==> src/rtl/mips_defs.sv <==
// Shared encodings for the multi-cycle MIPS control path: opcodes, functs,
// FSM states, datapath mux selects and the decoded instruction class.
package mips_defs;

  localparam logic [5:0] OP_RTYPE = 6'h00;
  localparam logic [5:0] OP_J     = 6'h02;
  localparam logic [5:0] OP_JAL   = 6'h03;
  localparam logic [5:0] OP_BEQ   = 6'h04;
  localparam logic [5:0] OP_ORI   = 6'h0D;
  localparam logic [5:0] OP_LUI   = 6'h0F;
  localparam logic [5:0] OP_LW    = 6'h23;
  localparam logic [5:0] OP_SW    = 6'h2B;

  localparam logic [5:0] FN_SLL   = 6'h00;
  localparam logic [5:0] FN_JR    = 6'h08;
  localparam logic [5:0] FN_ADDU  = 6'h21;
  localparam logic [5:0] FN_SUBU  = 6'h23;

  // Extender mode, matching the EXT block
  localparam logic EXT_SIGN = 1'b0;
  localparam logic EXT_ZERO = 1'b1;

  typedef enum logic [2:0] {
    ST_IF  = 3'd0,
    ST_ID  = 3'd1,
    ST_EX  = 3'd2,
    ST_MEM = 3'd3,
    ST_WB  = 3'd4,
    ST_ERR = 3'd7
  } state_e;

  typedef enum logic [2:0] {
    ALU_ADD = 3'd0,
    ALU_SUB = 3'd1,
    ALU_OR  = 3'd2,
    ALU_LUI = 3'd3
  } alu_op_e;

  typedef enum logic [1:0] {
    NPC_PC4 = 2'd0,
    NPC_BR  = 2'd1,
    NPC_JMP = 2'd2,
    NPC_JR  = 2'd3
  } npc_sel_e;

  typedef enum logic [1:0] {
    DST_RT = 2'd0,
    DST_RD = 2'd1,
    DST_RA = 2'd2
  } reg_dst_e;

  typedef enum logic [1:0] {
    WD_ALU = 2'd0,
    WD_MEM = 2'd1,
    WD_PC  = 2'd2
  } wd_sel_e;

  // One-hot instruction class
  typedef struct packed {
    logic addu;
    logic subu;
    logic jr;
    logic nop;
    logic ori;
    logic lui;
    logic lw;
    logic sw;
    logic beq;
    logic j;
    logic jal;
    logic illegal;
  } dec_t;

endpackage

==> src/rtl/mc_ctrl_if.sv <==
// Shared memory port handshake between the controller and memory.
interface mc_ctrl_if;
  logic mem_req;
  logic mem_we;
  logic mem_src;
  logic mem_ready;

  modport master (output mem_req, output mem_we, output mem_src, input mem_ready);
  modport slave  (input mem_req, input mem_we, input mem_src, output mem_ready);
endinterface

==> src/rtl/mc_decode.sv <==
// Combinational decode of IR opcode/funct into one-hot instruction classes.
module mc_decode
  import mips_defs::*;
(
  input  logic [5:0] opcode_i,
  input  logic [5:0] funct_i,
  output dec_t       dec_o
);

  // Exactly one class bit is set for any opcode/funct pair
  always_comb begin
    dec_o = '0;
    case (opcode_i)
      OP_RTYPE:
        case (funct_i)
          FN_ADDU: dec_o.addu    = 1'b1;
          FN_SUBU: dec_o.subu    = 1'b1;
          FN_JR:   dec_o.jr      = 1'b1;
          FN_SLL:  dec_o.nop     = 1'b1;
          default: dec_o.illegal = 1'b1;
        endcase
      OP_ORI:  dec_o.ori     = 1'b1;
      OP_LUI:  dec_o.lui     = 1'b1;
      OP_LW:   dec_o.lw      = 1'b1;
      OP_SW:   dec_o.sw      = 1'b1;
      OP_BEQ:  dec_o.beq     = 1'b1;
      OP_J:    dec_o.j       = 1'b1;
      OP_JAL:  dec_o.jal     = 1'b1;
      default: dec_o.illegal = 1'b1;
    endcase
  end

endmodule

==> src/rtl/mc_ctrl.sv <==
// Multi-cycle MIPS control FSM: sequences IF/ID/EX/MEM/WB, drives datapath
// enables and selects, and guards the shared memory port with a wait timeout.
module mc_ctrl
  import mips_defs::*;
#(
  parameter int unsigned TIMEOUT = 255
)(
  input  logic       clk,
  input  logic       reset,
  input  logic [5:0] opcode,
  input  logic [5:0] funct,
  input  logic       zero,
  mc_ctrl_if.master  mem,
  output logic       pc_we,
  output logic [1:0] npc_sel,
  output logic       ir_we,
  output logic       ext_op,
  output logic       alu_src,
  output logic [2:0] alu_op,
  output logic       reg_we,
  output logic [1:0] reg_dst,
  output logic [1:0] wd_sel,
  output logic [2:0] state,
  output logic       illegal,
  output logic       mem_err
);

  localparam logic [7:0] WAIT_LAST = 8'(TIMEOUT - 1);

  state_e     state_q, state_d;
  logic [7:0] wait_q, wait_d;
  logic       err_q, err_d;
  dec_t       dec;
  logic       ext_sel;

  mc_decode u_decode (
    .opcode_i (opcode),
    .funct_i  (funct),
    .dec_o    (dec)
  );

  assign ext_sel = (dec.ori || dec.lui) ? EXT_ZERO : EXT_SIGN;
  assign state   = state_q;
  assign mem_err = err_q;

  // State, wait counter and sticky error registers
  always_ff @(posedge clk) begin
    if (!reset) begin
      state_q <= ST_IF;
      wait_q  <= '0;
      err_q   <= 1'b0;
    end else begin
      state_q <= state_d;
      wait_q  <= wait_d;
      err_q   <= err_d;
    end
  end

  // Next-state, wait-counter update and control outputs
  always_comb begin
    state_d     = state_q;
    wait_d      = wait_q;
    err_d       = err_q;
    mem.mem_req = 1'b0;
    mem.mem_we  = 1'b0;
    mem.mem_src = 1'b0;
    pc_we       = 1'b0;
    npc_sel     = NPC_PC4;
    ir_we       = 1'b0;
    ext_op      = EXT_SIGN;
    alu_src     = 1'b0;
    alu_op      = ALU_ADD;
    reg_we      = 1'b0;
    reg_dst     = DST_RT;
    wd_sel      = WD_ALU;
    illegal     = 1'b0;

    case (state_q)
      ST_IF: begin
        mem.mem_req = 1'b1;
        if (mem.mem_ready) begin
          ir_we   = 1'b1;
          pc_we   = 1'b1;
          state_d = ST_ID;
        end
      end
      ST_ID: begin
        ext_op  = ext_sel;
        state_d = ST_EX;
        if (dec.j || dec.jal) begin
          pc_we   = 1'b1;
          npc_sel = NPC_JMP;
          state_d = ST_IF;
        end
        if (dec.jal) begin
          reg_we  = 1'b1;
          reg_dst = DST_RA;
          wd_sel  = WD_PC;
        end
        if (dec.jr) begin
          pc_we   = 1'b1;
          npc_sel = NPC_JR;
          state_d = ST_IF;
        end
        if (dec.nop) state_d = ST_IF;
        if (dec.illegal) begin
          illegal = 1'b1;
          state_d = ST_IF;
        end
      end
      ST_EX: begin
        ext_op  = ext_sel;
        state_d = ST_WB;
        if (dec.subu) begin
          alu_op = ALU_SUB;
        end else if (dec.ori) begin
          alu_src = 1'b1;
          alu_op  = ALU_OR;
        end else if (dec.lui) begin
          alu_src = 1'b1;
          alu_op  = ALU_LUI;
        end else if (dec.lw || dec.sw) begin
          alu_src = 1'b1;
          state_d = ST_MEM;
        end else if (dec.beq) begin
          alu_op  = ALU_SUB;
          state_d = ST_IF;
          if (zero) begin
            pc_we   = 1'b1;
            npc_sel = NPC_BR;
          end
        end else if (!dec.addu) begin
          state_d = ST_IF;
        end
      end
      ST_MEM: begin
        ext_op      = ext_sel;
        mem.mem_req = 1'b1;
        mem.mem_src = 1'b1;
        mem.mem_we  = dec.sw;
        if (mem.mem_ready) state_d = dec.lw ? ST_WB : ST_IF;
      end
      ST_WB: begin
        ext_op  = ext_sel;
        reg_we  = 1'b1;
        reg_dst = (dec.addu || dec.subu) ? DST_RD : DST_RT;
        wd_sel  = dec.lw ? WD_MEM : WD_ALU;
        state_d = ST_IF;
      end
      ST_ERR: ;
      default: state_d = ST_IF;
    endcase

    // Stall accounting shared by IF and MEM; the cycle that would bring the
    // count to TIMEOUT diverts to ERR instead.
    if (mem.mem_req && !mem.mem_ready) begin
      if (wait_q == WAIT_LAST) begin
        state_d = ST_ERR;
        err_d   = 1'b1;
      end else begin
        wait_d = wait_q + 8'd1;
      end
    end
    if (state_d != state_q && (state_d == ST_IF || state_d == ST_MEM)) wait_d = '0;
  end

endmodule

==> src/flat_wrapper.sv <==
// flat-port wrapper written by rule: the top's interface ports become plain ports
module mc_ctrl_flat import mips_defs::*;
#(
  parameter int unsigned TIMEOUT = 255
)
  (clk, reset, opcode, funct, zero, pc_we, npc_sel, ir_we, ext_op, alu_src, alu_op, reg_we, reg_dst, wd_sel, state, illegal, mem_err, mem_mem_req, mem_mem_we, mem_mem_src, mem_mem_ready);
  mc_ctrl_if mem_i ();
  input  logic clk;
  input  logic reset;
  input  logic [5:0] opcode;
  input  logic [5:0] funct;
  input  logic zero;
  output logic pc_we;
  output logic [1:0] npc_sel;
  output logic ir_we;
  output logic ext_op;
  output logic alu_src;
  output logic [2:0] alu_op;
  output logic reg_we;
  output logic [1:0] reg_dst;
  output logic [1:0] wd_sel;
  output logic [2:0] state;
  output logic illegal;
  output logic mem_err;
  output wire logic [$bits(mem_i.mem_req)-1:0] mem_mem_req;
  output wire logic [$bits(mem_i.mem_we)-1:0] mem_mem_we;
  output wire logic [$bits(mem_i.mem_src)-1:0] mem_mem_src;
  input wire logic [$bits(mem_i.mem_ready)-1:0] mem_mem_ready;
  assign mem_mem_req = mem_i.mem_req;
  assign mem_mem_we = mem_i.mem_we;
  assign mem_mem_src = mem_i.mem_src;
  assign mem_i.mem_ready = mem_mem_ready;
  mc_ctrl #(.TIMEOUT(TIMEOUT)) u_core (.clk(clk), .reset(reset), .opcode(opcode), .funct(funct), .zero(zero), .mem(mem_i), .pc_we(pc_we), .npc_sel(npc_sel), .ir_we(ir_we), .ext_op(ext_op), .alu_src(alu_src), .alu_op(alu_op), .reg_we(reg_we), .reg_dst(reg_dst), .wd_sel(wd_sel), .state(state), .illegal(illegal), .mem_err(mem_err));
endmodule
==> config.mk <==
export PLATFORM = asap7
export DESIGN_NAME = mc_ctrl_flat
export DESIGN_NICKNAME = d
export VERILOG_FILES = /design/src/rtl/mips_defs.sv /design/src/rtl/mc_ctrl_if.sv /design/src/rtl/mc_decode.sv /design/src/rtl/mc_ctrl.sv /design/src/flat_wrapper.sv
export SDC_FILE = /design/constraint.sdc
export NUM_CORES = 1
export LEC_CHECK = 0
export ABC_AREA = 0
export BUFFER_PORTS_ARGS = -buffer_cell BUFx2_ASAP7_75t_R
export CORE_MARGIN = 3
export CORE_UTILIZATION = 45
export CORNER = TC
export CTS_CLUSTER_SIZE = 12
export DETAILED_ROUTE_END_ITERATION = 7
export PLACE_DENSITY = 0.71
export SLEW_MARGIN = 20
export SYNTH_ARGS = -nofsm -noshare
export SYNTH_HDL_FRONTEND = slang
export SYNTH_SLANG_ARGS = --single-unit
==> constraint.sdc <==
# times in ps, capacitances in fF
create_clock -name clk -period 330 [get_ports clk]
set_clock_uncertainty 10 [all_clocks]
set_input_delay 66 -clock clk [delete_from_list [all_inputs] [get_ports clk]]
set_output_delay 66 -clock clk [all_outputs]
set_load 2 [all_outputs]
==> asap7_excerpts/config.mk <==
# Excerpt of asap7/config.mk
# The design's config.mk overrides what is set with ?=.
export DONT_USE_CELLS          = *x1p*_ASAP7* *xp*_ASAP7*
export DONT_USE_CELLS          += SDF* ICG*
export IO_PLACER_H             ?= M4
export IO_PLACER_V             ?= M5
export MIN_ROUTING_LAYER       ?= M2
export MIN_CLK_ROUTING_LAYER   ?= M4
export MAX_ROUTING_LAYER       ?= M7
==> asap7_excerpts/tech.lef <==
# Excerpt of asap7/lef/asap7_tech_1x_201209.lef
LAYER M1
  TYPE ROUTING ;
  DIRECTION VERTICAL ;
  PITCH 0.036 ;
  WIDTH 0.018 ;
END M1
LAYER M2
  TYPE ROUTING ;
  DIRECTION HORIZONTAL ;
  WIDTH 0.018 ;
  PITCH 0.045 0.036 ;
END M2
LAYER M3
  TYPE ROUTING ;
  DIRECTION VERTICAL ;
  PITCH 0.036 ;
  WIDTH 0.018 ;
END M3
LAYER M4
  TYPE ROUTING ;
  DIRECTION HORIZONTAL ;
  PITCH 0.048 ;
  WIDTH 0.024 ;
END M4
LAYER M5
  TYPE ROUTING ;
  DIRECTION VERTICAL ;
  PITCH 0.048 ;
  WIDTH 0.024 ;
END M5
LAYER M6
  TYPE ROUTING ;
  DIRECTION HORIZONTAL ;
  PITCH 0.064 ;
  WIDTH 0.032 ;
END M6
LAYER M7
  TYPE ROUTING ;
  DIRECTION VERTICAL ;
  PITCH 0.064 ;
  WIDTH 0.032 ;
  TYPE ROUTING ;
  DIRECTION VERTICAL ;
END M7
# Excerpt of asap7/lef/asap7sc7p5t_28_R_1x_220121a.lef
SITE asap7sc7p5t
  CLASS CORE ;
  SIZE 0.054 BY 0.270 ;
END asap7sc7p5t
==> asap7_excerpts/setRC.tcl <==
# Excerpt of asap7/setRC.tcl
# kohm/um and fF/um, for estimates until the routed wires are extracted.
set_layer_rc -layer M2 -resistance 4.62311E-02 -capacitance 1.84542E-01
set_layer_rc -layer M3 -resistance 3.63251E-02 -capacitance 1.53955E-01
set_layer_rc -layer M4 -resistance 2.03083E-02 -capacitance 1.89434E-01
set_layer_rc -layer M5 -resistance 1.93005E-02 -capacitance 1.71593E-01
set_layer_rc -layer M6 -resistance 1.18619E-02 -capacitance 1.76146E-01
set_layer_rc -layer M7 -resistance 1.25311E-02 -capacitance 1.47030E-01
set_wire_rc -signal -resistance 3.23151E-02 -capacitance 1.73323E-01
set_wire_rc -clock -resistance 5.13971E-02 -capacitance 1.44549E-01
==> asap7_excerpts/cells.lib <==
/* Excerpt of the cell library that the flow read, with its values unchanged. It holds, for a
   selection of cell families, the type with the most instances after synthesis. Some cells of the
   worst setup path after synthesis are included. Some of that path's arcs have their delay table,
   in full. Units and nominal conditions, the same in each file, are given once. Everything else is
   left out. */
/* asap7/lib/NLDM/asap7sc7p5t_INVBUF_RVT_TT_nldm_220122.lib.gz */
library (asap7sc7p5t_INVBUF_RVT_TT_nldm_211120) {
  delay_model : table_lookup;
  capacitive_load_unit (1,ff);
  leakage_power_unit : "1pW";
  time_unit : "1ps";
  voltage_unit : "1V";
  input_threshold_pct_fall : 50;
  input_threshold_pct_rise : 50;
  nom_temperature : 25;
  nom_voltage : 0.7;
  output_threshold_pct_fall : 50;
  output_threshold_pct_rise : 50;
  slew_lower_threshold_pct_fall : 10;
  slew_lower_threshold_pct_rise : 10;
  slew_upper_threshold_pct_fall : 90;
  slew_upper_threshold_pct_rise : 90;
  operating_conditions (PVT_0P7V_25C) {
    process : 1;
    temperature : 25;
    voltage : 0.7;
  }
  cell (INVx1_ASAP7_75t_R) {
    area : 0.04374;
    leakage_power () {
      value : 51.1588;
    }
    pin (Y) {
      direction : output;
      function : "!A";
    }
    pin (A) {
      direction : input;
      capacitance : 0.619928;
      rise_capacitance : 0.619928;
      fall_capacitance : 0.619647;
    }
  }
}
/* asap7/lib/NLDM/asap7sc7p5t_OA_RVT_TT_nldm_211120.lib.gz */
library (asap7sc7p5t_OA_RVT_TT_nldm_211120) {
  lu_table_template (delay_template_7x7_x1) {
    variable_1 : input_net_transition;
    variable_2 : total_output_net_capacitance;
  }
  cell (OA21x2_ASAP7_75t_R) {
    area : 0.10206;
    pin (Y) {
      direction : output;
      function : "(A1 * B) + (A2 * B)";
      timing () {
        related_pin : "A1";
        timing_sense : positive_unate;
        timing_type : combinational;
        cell_rise (delay_template_7x7_x1) {
          index_1 ("5, 10, 20, 40, 80, 160, 320");
          index_2 ("1.44, 2.88, 5.76, 11.52, 23.04, 46.08, 92.16");
          values ( \
            "21.0349, 24.7127, 31.0961, 42.888, 65.8592, 111.526, 202.702", \
            "22.5516, 26.2269, 32.6024, 44.4034, 67.3865, 113.053, 204.213", \
            "25.8528, 29.4723, 35.859, 47.6353, 70.6087, 116.278, 207.46", \
            "31.4207, 35.1185, 41.488, 53.3278, 76.3307, 122.024, 213.208", \
            "39.0918, 42.889, 49.3248, 61.2205, 84.3366, 130.022, 221.215", \
            "49.5126, 53.5061, 60.0619, 71.9549, 95.0135, 140.977, 232.102", \
            "62.9081, 67.4055, 74.4146, 86.3333, 109.276, 155.125, 246.276" \
          );
        }
      }
    }
    pin (A1) {
      direction : input;
      capacitance : 0.554684;
      rise_capacitance : 0.547145;
      fall_capacitance : 0.554684;
    }
    pin (A2) {
      direction : input;
      capacitance : 0.584891;
      rise_capacitance : 0.583924;
      fall_capacitance : 0.584891;
    }
    pin (B) {
      direction : input;
      capacitance : 0.572654;
      rise_capacitance : 0.572654;
      fall_capacitance : 0.565111;
    }
  }
}
/* asap7/lib/NLDM/asap7sc7p5t_SEQ_RVT_TT_nldm_220123.lib */
library (asap7sc7p5t_SEQ_RVT_TT_nldm_220123) {
  cell (DFFHQNx1_ASAP7_75t_R) {
    area : 0.2916;
    leakage_power () {
      value : 229.737;
    }
    pin (QN) {
      direction : output;
      function : "IQN";
    }
    pin (CLK) {
      direction : input;
      capacitance : 0.474736;
      rise_capacitance : 0.474467;
      fall_capacitance : 0.474736;
    }
    pin (D) {
      direction : input;
      capacitance : 0.558822;
      rise_capacitance : 0.558822;
      fall_capacitance : 0.555706;
    }
    ff (IQN,IQNN) {
      clocked_on : "CLK";
      next_state : "!D";
    }
  }
}
/* asap7/lib/NLDM/asap7sc7p5t_SIMPLE_RVT_TT_nldm_211120.lib.gz */
library (asap7sc7p5t_SIMPLE_RVT_TT_nldm_211120) {
  lu_table_template (delay_template_7x7_x1) {
    variable_1 : input_net_transition;
    variable_2 : total_output_net_capacitance;
  }
  cell (AND3x1_ASAP7_75t_R) {
    area : 0.08748;
    leakage_power () {
      value : 100.76;
    }
    pin (Y) {
      direction : output;
      function : "(A * B * C)";
    }
    pin (A) {
      direction : input;
      capacitance : 0.589755;
      rise_capacitance : 0.589102;
      fall_capacitance : 0.589755;
    }
    pin (B) {
      direction : input;
      capacitance : 0.553015;
      rise_capacitance : 0.553015;
      fall_capacitance : 0.541101;
    }
    pin (C) {
      direction : input;
      capacitance : 0.55229;
      rise_capacitance : 0.55229;
      fall_capacitance : 0.539277;
    }
  }
  cell (NOR2x2_ASAP7_75t_R) {
    area : 0.1458;
    pin (Y) {
      direction : output;
      function : "(!A * !B)";
      timing () {
        related_pin : "B";
        timing_sense : negative_unate;
        timing_type : combinational;
        cell_rise (delay_template_7x7_x1) {
          index_1 ("5, 10, 20, 40, 80, 160, 320");
          index_2 ("1.44, 2.88, 5.76, 11.52, 23.04, 46.08, 92.16");
          values ( \
            "8.34589, 11.2507, 17.0118, 28.2723, 50.7796, 95.738, 185.601", \
            "9.89096, 12.8734, 18.6496, 29.9308, 52.5435, 97.4514, 187.264", \
            "12.4282, 16.01, 21.7877, 33.1574, 55.6265, 100.49, 190.381", \
            "15.8227, 20.4957, 27.949, 39.6375, 62.1807, 107.256, 196.874", \
            "20.1114, 26.5314, 36.6688, 52.0416, 75.9927, 120.925, 210.315", \
            "25.5267, 34.1195, 47.5992, 68.4126, 100.217, 147.987, 238.288", \
            "32.1251, 43.3743, 61.5303, 89.5269, 132.023, 196.224, 293.337" \
          );
        }
      }
    }
    pin (A) {
      direction : input;
      capacitance : 1.93079;
      rise_capacitance : 1.86264;
      fall_capacitance : 1.93079;
    }
    pin (B) {
      direction : input;
      capacitance : 2.05083;
      rise_capacitance : 2.05083;
      fall_capacitance : 2.04352;
    }
  }
  cell (OR3x1_ASAP7_75t_R) {
    area : 0.08748;
    leakage_power () {
      value : 98.7865;
    }
    pin (Y) {
      direction : output;
      function : "(A) + (B) + (C)";
    }
    pin (A) {
      direction : input;
      capacitance : 0.591509;
      rise_capacitance : 0.591509;
      fall_capacitance : 0.589412;
    }
    pin (B) {
      direction : input;
      capacitance : 0.553062;
      rise_capacitance : 0.541743;
      fall_capacitance : 0.553062;
    }
    pin (C) {
      direction : input;
      capacitance : 0.553348;
      rise_capacitance : 0.540973;
      fall_capacitance : 0.553348;
    }
  }
  cell (OR5x1_ASAP7_75t_R) {
    area : 0.11664;
    pin (Y) {
      direction : output;
      function : "(A) + (B) + (C) + (D) + (E)";
      timing () {
        related_pin : "E";
        timing_sense : positive_unate;
        timing_type : combinational;
        cell_fall (delay_template_7x7_x1) {
          index_1 ("5, 10, 20, 40, 80, 160, 320");
          index_2 ("0.72, 1.44, 2.88, 5.76, 11.52, 23.04, 46.08");
          values ( \
            "45.4282, 49.9858, 57.2298, 69.0952, 89.6148, 127.793, 202.651", \
            "46.5301, 51.051, 58.3369, 70.1981, 90.7104, 128.885, 203.747", \
            "48.4148, 52.9409, 60.2208, 72.0801, 92.6114, 130.787, 205.631", \
            "51.6454, 56.1852, 63.4548, 75.3126, 95.836, 134.026, 208.878", \
            "56.4926, 61.1164, 68.4875, 80.4544, 101.062, 139.182, 214.048", \
            "62.7173, 67.5539, 75.1443, 87.3886, 108.389, 146.953, 221.826", \
            "71.0968, 76.2651, 84.3625, 97.1768, 118.579, 157.382, 232.573" \
          );
        }
      }
    }
    pin (A) {
      direction : input;
      capacitance : 0.516661;
      rise_capacitance : 0.516661;
      fall_capacitance : 0.515297;
    }
    pin (B) {
      direction : input;
      capacitance : 0.469667;
      rise_capacitance : 0.458156;
      fall_capacitance : 0.469667;
    }
    pin (C) {
      direction : input;
      capacitance : 0.468006;
      rise_capacitance : 0.456165;
      fall_capacitance : 0.468006;
    }
    pin (D) {
      direction : input;
      capacitance : 0.468636;
      rise_capacitance : 0.457041;
      fall_capacitance : 0.468636;
    }
    pin (E) {
      direction : input;
      capacitance : 0.505944;
      rise_capacitance : 0.493509;
      fall_capacitance : 0.505944;
    }
  }
}
# --- Word-level counts from Yosys, hierarchy flattened ---
# Cells that the tools add are included.
totals:
  register_bits: 12
  latch_bits: 0
  ramBits: 0
  rom_bits: 0
  in_bits: 16
  output_inout_bits: 22
  wordCells: 118
  mem_count: 0
op_classes:
  n_addsub: 1
  n_mul: 0
  div: 0
  order_cmp: 0
  n_eq_ne: 18
  n_shift: 0
  mux: 75
  n_bitwise: 2
  reduce_logical: 19
op_table:
  columns: ["op", "count"]
  rows:
  - ["3-bit 2-to-1 mux", 16]
  - ["1-bit 2-to-1 mux", 39]
  - ["6-bit equality test, second input constant", 4]
  - ["2-bit 2-to-1 mux", 12]
  - ["6-bit by 4-bit equality test with 1-bit output, second input constant", 3]
  - ["3-bit case mux with 5 select lines", 1]
  - ["6-bit by 2-bit equality test with 1-bit output, second input constant", 2]
  - ["6-bit zero test", 2]
  - ["2-bit case mux with 2 select lines", 3]
  - ["3-bit by 2-bit equality test with 1-bit output, second input constant", 3]
  - ["8-bit by 1-bit adder with 8-bit output, second input constant", 1]
  - ["8-bit equality test, second input constant", 1]
  - ["4-bit OR reduction", 2]
  - ["7-bit OR reduction", 1]
  - ["3-bit equality test, second input constant", 2]
  - ["6-bit by 3-bit equality test with 1-bit output, second input constant", 1]
  - ["3-bit zero test", 2]
  - ["1-bit logical OR", 5]
  - ["4-bit 2-to-1 mux", 1]
  - ["1-bit case mux with 2 select lines", 2]
  - ["2-bit AND reduction", 2]
  - ["2-bit OR reduction", 2]
  - ["3-bit by 1-bit equality test with 1-bit output, second input constant", 1]
  - ["3-bit inequality test", 1]
  - ["other kinds (4)", 6]

# --- Longest topological paths before layout ---
depth:
  word_depth: 16
  ltp_mapped: 8

# --- By module ---
# From an unflattened synthesis, not the netlist that was laid out.
hier_totals:
  cells_unflattened: 148
  area_unflattened_um2: 16.053
by_module_without_submodules:
  columns: ["module", "instances", "cells_each", "area_each_um2", "seq_area_each_um2"]
  rows:
  - ["mc_ctrl", 1, 106, 12.466, 3.499]
  - ["mc_decode", 1, 42, 3.587, 0.000]

# --- Worst setup path before layout ---
# No wires, ideal clock.
synth_path:
  path_type: "input -> output"
  start: "in opcode[0]"
  end: "out pc_we"
  arrival_ps: 224.2
  required_time_ps: 254.0
  slack_ps: 29.8
  stages: 5
  path_buffers: 0
  path_cell_list: "OR5x1 -> NOR2x2 -> AND3x1 -> OA21x2 -> OR3x1"
synth_via:
  elab_chain_len: 8
  elab_cells_between_ends: 26
  cone_classes: "7 x eq/ne; 16 x mux; 3 x reduce/logical"
synth_lines:
  columns: ["element", "line_no", "text"]
  rows:
  - ["from (decl)", "flat_wrapper.sv:10", "input logic [5:0] opcode;"]
  - ["6-bit by 3-bit equality test with 1-bit output / 6-bit equality test (equally long branches)", "mc_decode.sv:13", "case (opcode_i)"]
  - ["1-bit 2-to-1 mux", "mc_decode.sv:13", null]
  - ["1-bit 2-to-1 mux / 1-bit logical OR (equally long branches)", "mc_ctrl.sv:125, mc_ctrl.sv:122", null]
  - ["1-bit 2-to-1 mux", "mc_ctrl.sv:122", "end else if (dec.lw || dec.sw) begin"]
  - ["1-bit 2-to-1 mux", "mc_ctrl.sv:119", "end else if (dec.lui) begin"]
  - ["1-bit 2-to-1 mux", "mc_ctrl.sv:116", "end else if (dec.ori) begin"]
  - ["1-bit 2-to-1 mux", "mc_ctrl.sv:114", "if (dec.subu) begin"]
  - ["1-bit case mux with 3 select lines *", "mc_ctrl.sv:78", "case (state_q)"]
  - ["to (decl)", "flat_wrapper.sv:13", "output logic pc_we;"]
# Mark *: on every way between the ends. The rest lies on a longest branch, timed or not.

# --- Final worst setup path ---
# Same ends and word-level chain as after synthesis.

# --- The excerpt's cells in the synthesized netlist ---
synth_cell_usage:
  columns: ["cell_type", "count", "area_um2"]
  rows:
  - ["DFFHQNx1", 12, 3.499]
  - ["INVx1", 12, 0.525]
  - ["AND3x1", 10, 0.875]
  - ["OR3x1", 9, 0.787]
  - ["OA21x2", 5, 0.510]
  - ["OR5x1", 3, 0.350]
  - ["NOR2x2", 1, 0.146]
  - ["types not in the excerpt (23)", 75, 8.063]
  - ["all cells", 127, 14.755]

# --- Slew, load and delay along the worst setup path after synthesis ---
# No wires, ideal clock.
synth_launch:
  path_type: "input -> output"
  input_arrival_ps: 66.0
synth_path_arcs:
  columns: ["cell_type", "arc", "edges", "input_transition_ps", "load_fF", "cell_delay_ps"]
  rows:
  - ["OR5x1", "E->Y", "fall->fall", 0.0, 3.06, 56.9]
  - ["NOR2x2", "B->Y", "fall->rise", 32.7, 3.62, 20.6]
  - ["AND3x1", "B->Y", "rise->rise", 26.0, 1.12, 29.6]
  - ["OA21x2", "A1->Y", "rise->rise", 16.4, 2.54, 27.4]
  - ["OR3x1", "C->Y", "rise->rise", 17.0, 2.00, 23.6]
synth_path_end:
  arrival_ps: 224.2
  required_time_ps: 254.0
  slack_ps: 29.8

==> impl_metrics.ini <==
[outcome]
outcome = finished, final reports clean

[clocking]
cts_max_level = 1
clk_path_buf_depth = 2
cts_tree = built
path_clk_slew_ps = 25
insertion_delay_ps = 42
cts_sinks = 12
ctsHoldBuffers = 0
numCtsBuffers = 3
clockRootBuffer = BUFx2

[global_routing]
grt_pass1_vias = 1290
grt-ovfl-total = 0
grt.m4_usage_pct = 2.07
grtUsagem2_pct = 6.02
grt_pass1_wl_um = 621
gr-usage-m3_pct = 7.15
grt_busiest_layer = M3
grt_usage_pct = 3.53
grt_max_degree = 9

[finish]
num_antenna_cells = 0
final_util_pct = 64.7
final_area_um2 = 19.8
fillers = 179
area_growth_pct = 34.3
fin_nets = 193
drive_gt1_share_pct = 48.3

[synthesis]
async_flop_share_pct = 0
postSynthAreaPerCell_um2 = 0.116
ys_ff_latch = 12
synthFlopType = DFFHQNx1
yosysWarnings = 1
yosysUniqueCellTypes = 30
seq_area_frac_synth_pct = 23.7
synth_fp_nets = 143
synth_cells = 127
syn_area_um2 = 14.8

[timing]
setup_viol = 0
setup_tns_ps = 0
final.min_clock_period_ps = 325
hold_viol_final = 0
worst_pin_slew_ps = 47.7
maxSlewViolCount = 0
fmax_ghz = 3.08
min_period_over_period_pct = 98.5
max-slew-margin-rel_pct = 85.1

[power_and_ir_drop]
power_density_nw_per_um2 = 5020
vdd_drop_max_uv = 4550
p_leak_nw = 19.2

[routing]
drc = 0
wire_per_inst_um = 1.85
detail_route.iter0.violations = 23
m4_length_um = 48
vias_per_cell = 6.17
drtAntennaViolNets = 0
finalWirelength_um = 400
vias = 1332
wl_m2_um = 122
drtPass1Iterations = 3
wl_m3_um = 198

[worst_setup_path]
start_kind = primary input
path_buf_inv = 2
timing.rr.start = u_core.state[0]
crit_fanout = 5
slowest_stage = OR5x1
cp.required_ps = 254
cp_cell_sequence = BUFx4f, OR5x1, NOR2x2, AND3x1, OA21x2, OR3x1, BUFx3
crit_path_end_kind = output pin
path_class = primary input to output pin
max_stage_delay_ps = 57
startpoint = opcode[0]
cp_top_family = simple AND/OR/NAND/NOR gates
arrival_ps = 249

[floorplan]
rows = 20
fp.dieH_um = 11.7
io_pins = 38
start_util_pct = 48.2
fp.dieW_um = 11.7
fp.coreArea_um2 = 30.6
die-area_um2 = 137

[place]
postPlaceCellArea_um2 = 18.9
gp_routability_congestion = 0.470
dp_hpwl_um = 348
portBuffers = 36

[worst_hold_path]
min-delay-start = reset
hold_path.class = primary input to flop

[job]
cap_violations = 0
cell families (layout without fill, tap and decap cells):
| family | count (synthesis) | count (layout) | share of synthesized area (%) |
|---|---|---|---|
| AO/OA/AOI/OAI | 27 | 27 | 21.6 |
| other | 1 | 1 | 0.296 |
| flip-flops | 12 | 12 | 23.7 |
| XOR/XNOR | 7 | 7 | 7.71 |
| buffers and inverters | 19 | 68 | 8.10 |
| AND/OR/NAND/NOR | 61 | 61 | 38.5 |
cell type report:
| type | count | area (µm²) | area share, % |
|---|---|---|---|
| clock buffer | 4 | 0.335 | 1.69 |
| inverter | 14 | 0.642 | 3.24 |
| multi-input combinational | 95 | 10.0 | 50.6 |
| sequential | 12 | 3.53 | 17.8 |
| tap | 40 | 1.17 | 5.89 |
| tie | 1 | 0.0437 | 0.221 |
| timing repair buffer | 50 | 4.07 | 20.5 |
state kept, by name, indices dropped and copies added, names as in the netlist:
signal	flops
u_core.mem_err	1
u_core.state	3
u_core.wait_q	8
synthesized netlist by cell type, types with 2 or more instances:
cell	count	share of area (%)
AOI211x1	2	2.4
OR2x2	4	2.4
INVx2	2	0.79
OR3x1	9	5.3
AO21x1	5	3.0
BUFx2	2	0.99
AND2x2	8	4.7
AND4x1	4	2.8
INVx1	12	3.6
OR5x1	3	2.4
BUFx6f	2	2.0
NOR2x1	8	4.7
AND5x1	3	2.4
XOR2x2	2	2.2
AOI21x1	8	6.3
OAI21x1	3	2.4
XNOR2x2	4	4.3
DFFHQNx1	12	24
OR4x1	4	2.8
NAND2x1	7	4.2
OA21x2	5	3.5
AND3x1	10	5.9
placed cells by master (no fill, tap or decap), types with 2 or more instances in the layout:
cell type	count
AND2x2	8
OA21x2	5
OAI21x1	3
BUFx4f	3
INVx1	12
BUFx3	13
AND3x1	9
DFFHQNx2	2
XOR2x2	2
BUFx6f	2
OR4x1	4
XNOR2x2	4
AND4x1	4
OR5x1	3
AO21x1	5
NAND2x1	7
OR2x2	4
AOI211x1	2
OR3x1	9
NOR2x1	8
DFFHQNx1	10
AOI21x1	8
BUFx2	36
INVx2	2
AND5x1	3
timing repair:
item                                    CTS  global route
setup buffers                             3             1
pin swaps                                 2             4
resized for setup                         1             7
endpoints found under the setup margin    3             3
worst reg2reg max path, delay by kind of cell, from the launching register on:
family | cells | stage delay [ps]
simple gates | 3 | 124
flops | 1 | 67
xor+xnor | 2 | 54
buf+inv | 1 | 25
compound gates | 1 | 13
metrics by stage:
stage               std cells  total power, mW  setup slack (ps)  hold WS (ps)
detailed placement        208           0.0702             -1.81          57.5
finish                    216           0.0994              4.92          32.8
floorplan                 127           0.0601              29.8          54.8
CTS                       215           0.0996              1.70          31.7
global route              216            0.103             -1.16          30.5
global placement          208           0.0699              1.80          56.7
routing by layer:
layer,part of all wire (%),vias up
M1,-,543
M2,31,682
M3,50,79
M4,12,28
M5,7.5,0
M6,0,0
M7,0,-
path summary, 6_finish.rpt:
check	to	slack (ps)	cells past startpoint
min reg2reg	u_core.mem_err	56	2
min	u_core.state[1]	33	3
max reg2reg	u_core.wait_q[6]	23	7
max	pc_we	5	7
power breakdown:
group / leakage [nW] / internal (mW) / switching, mW
clock network: 0.341 / 0.0148 / 0.0151
registers: 2.75 / 0.0439 / 0.000809
logic: 16.1 / 0.0122 / 0.0126
total: 19.2 / 0.0709 / 0.0285
(Power assumes the default switching activity.)
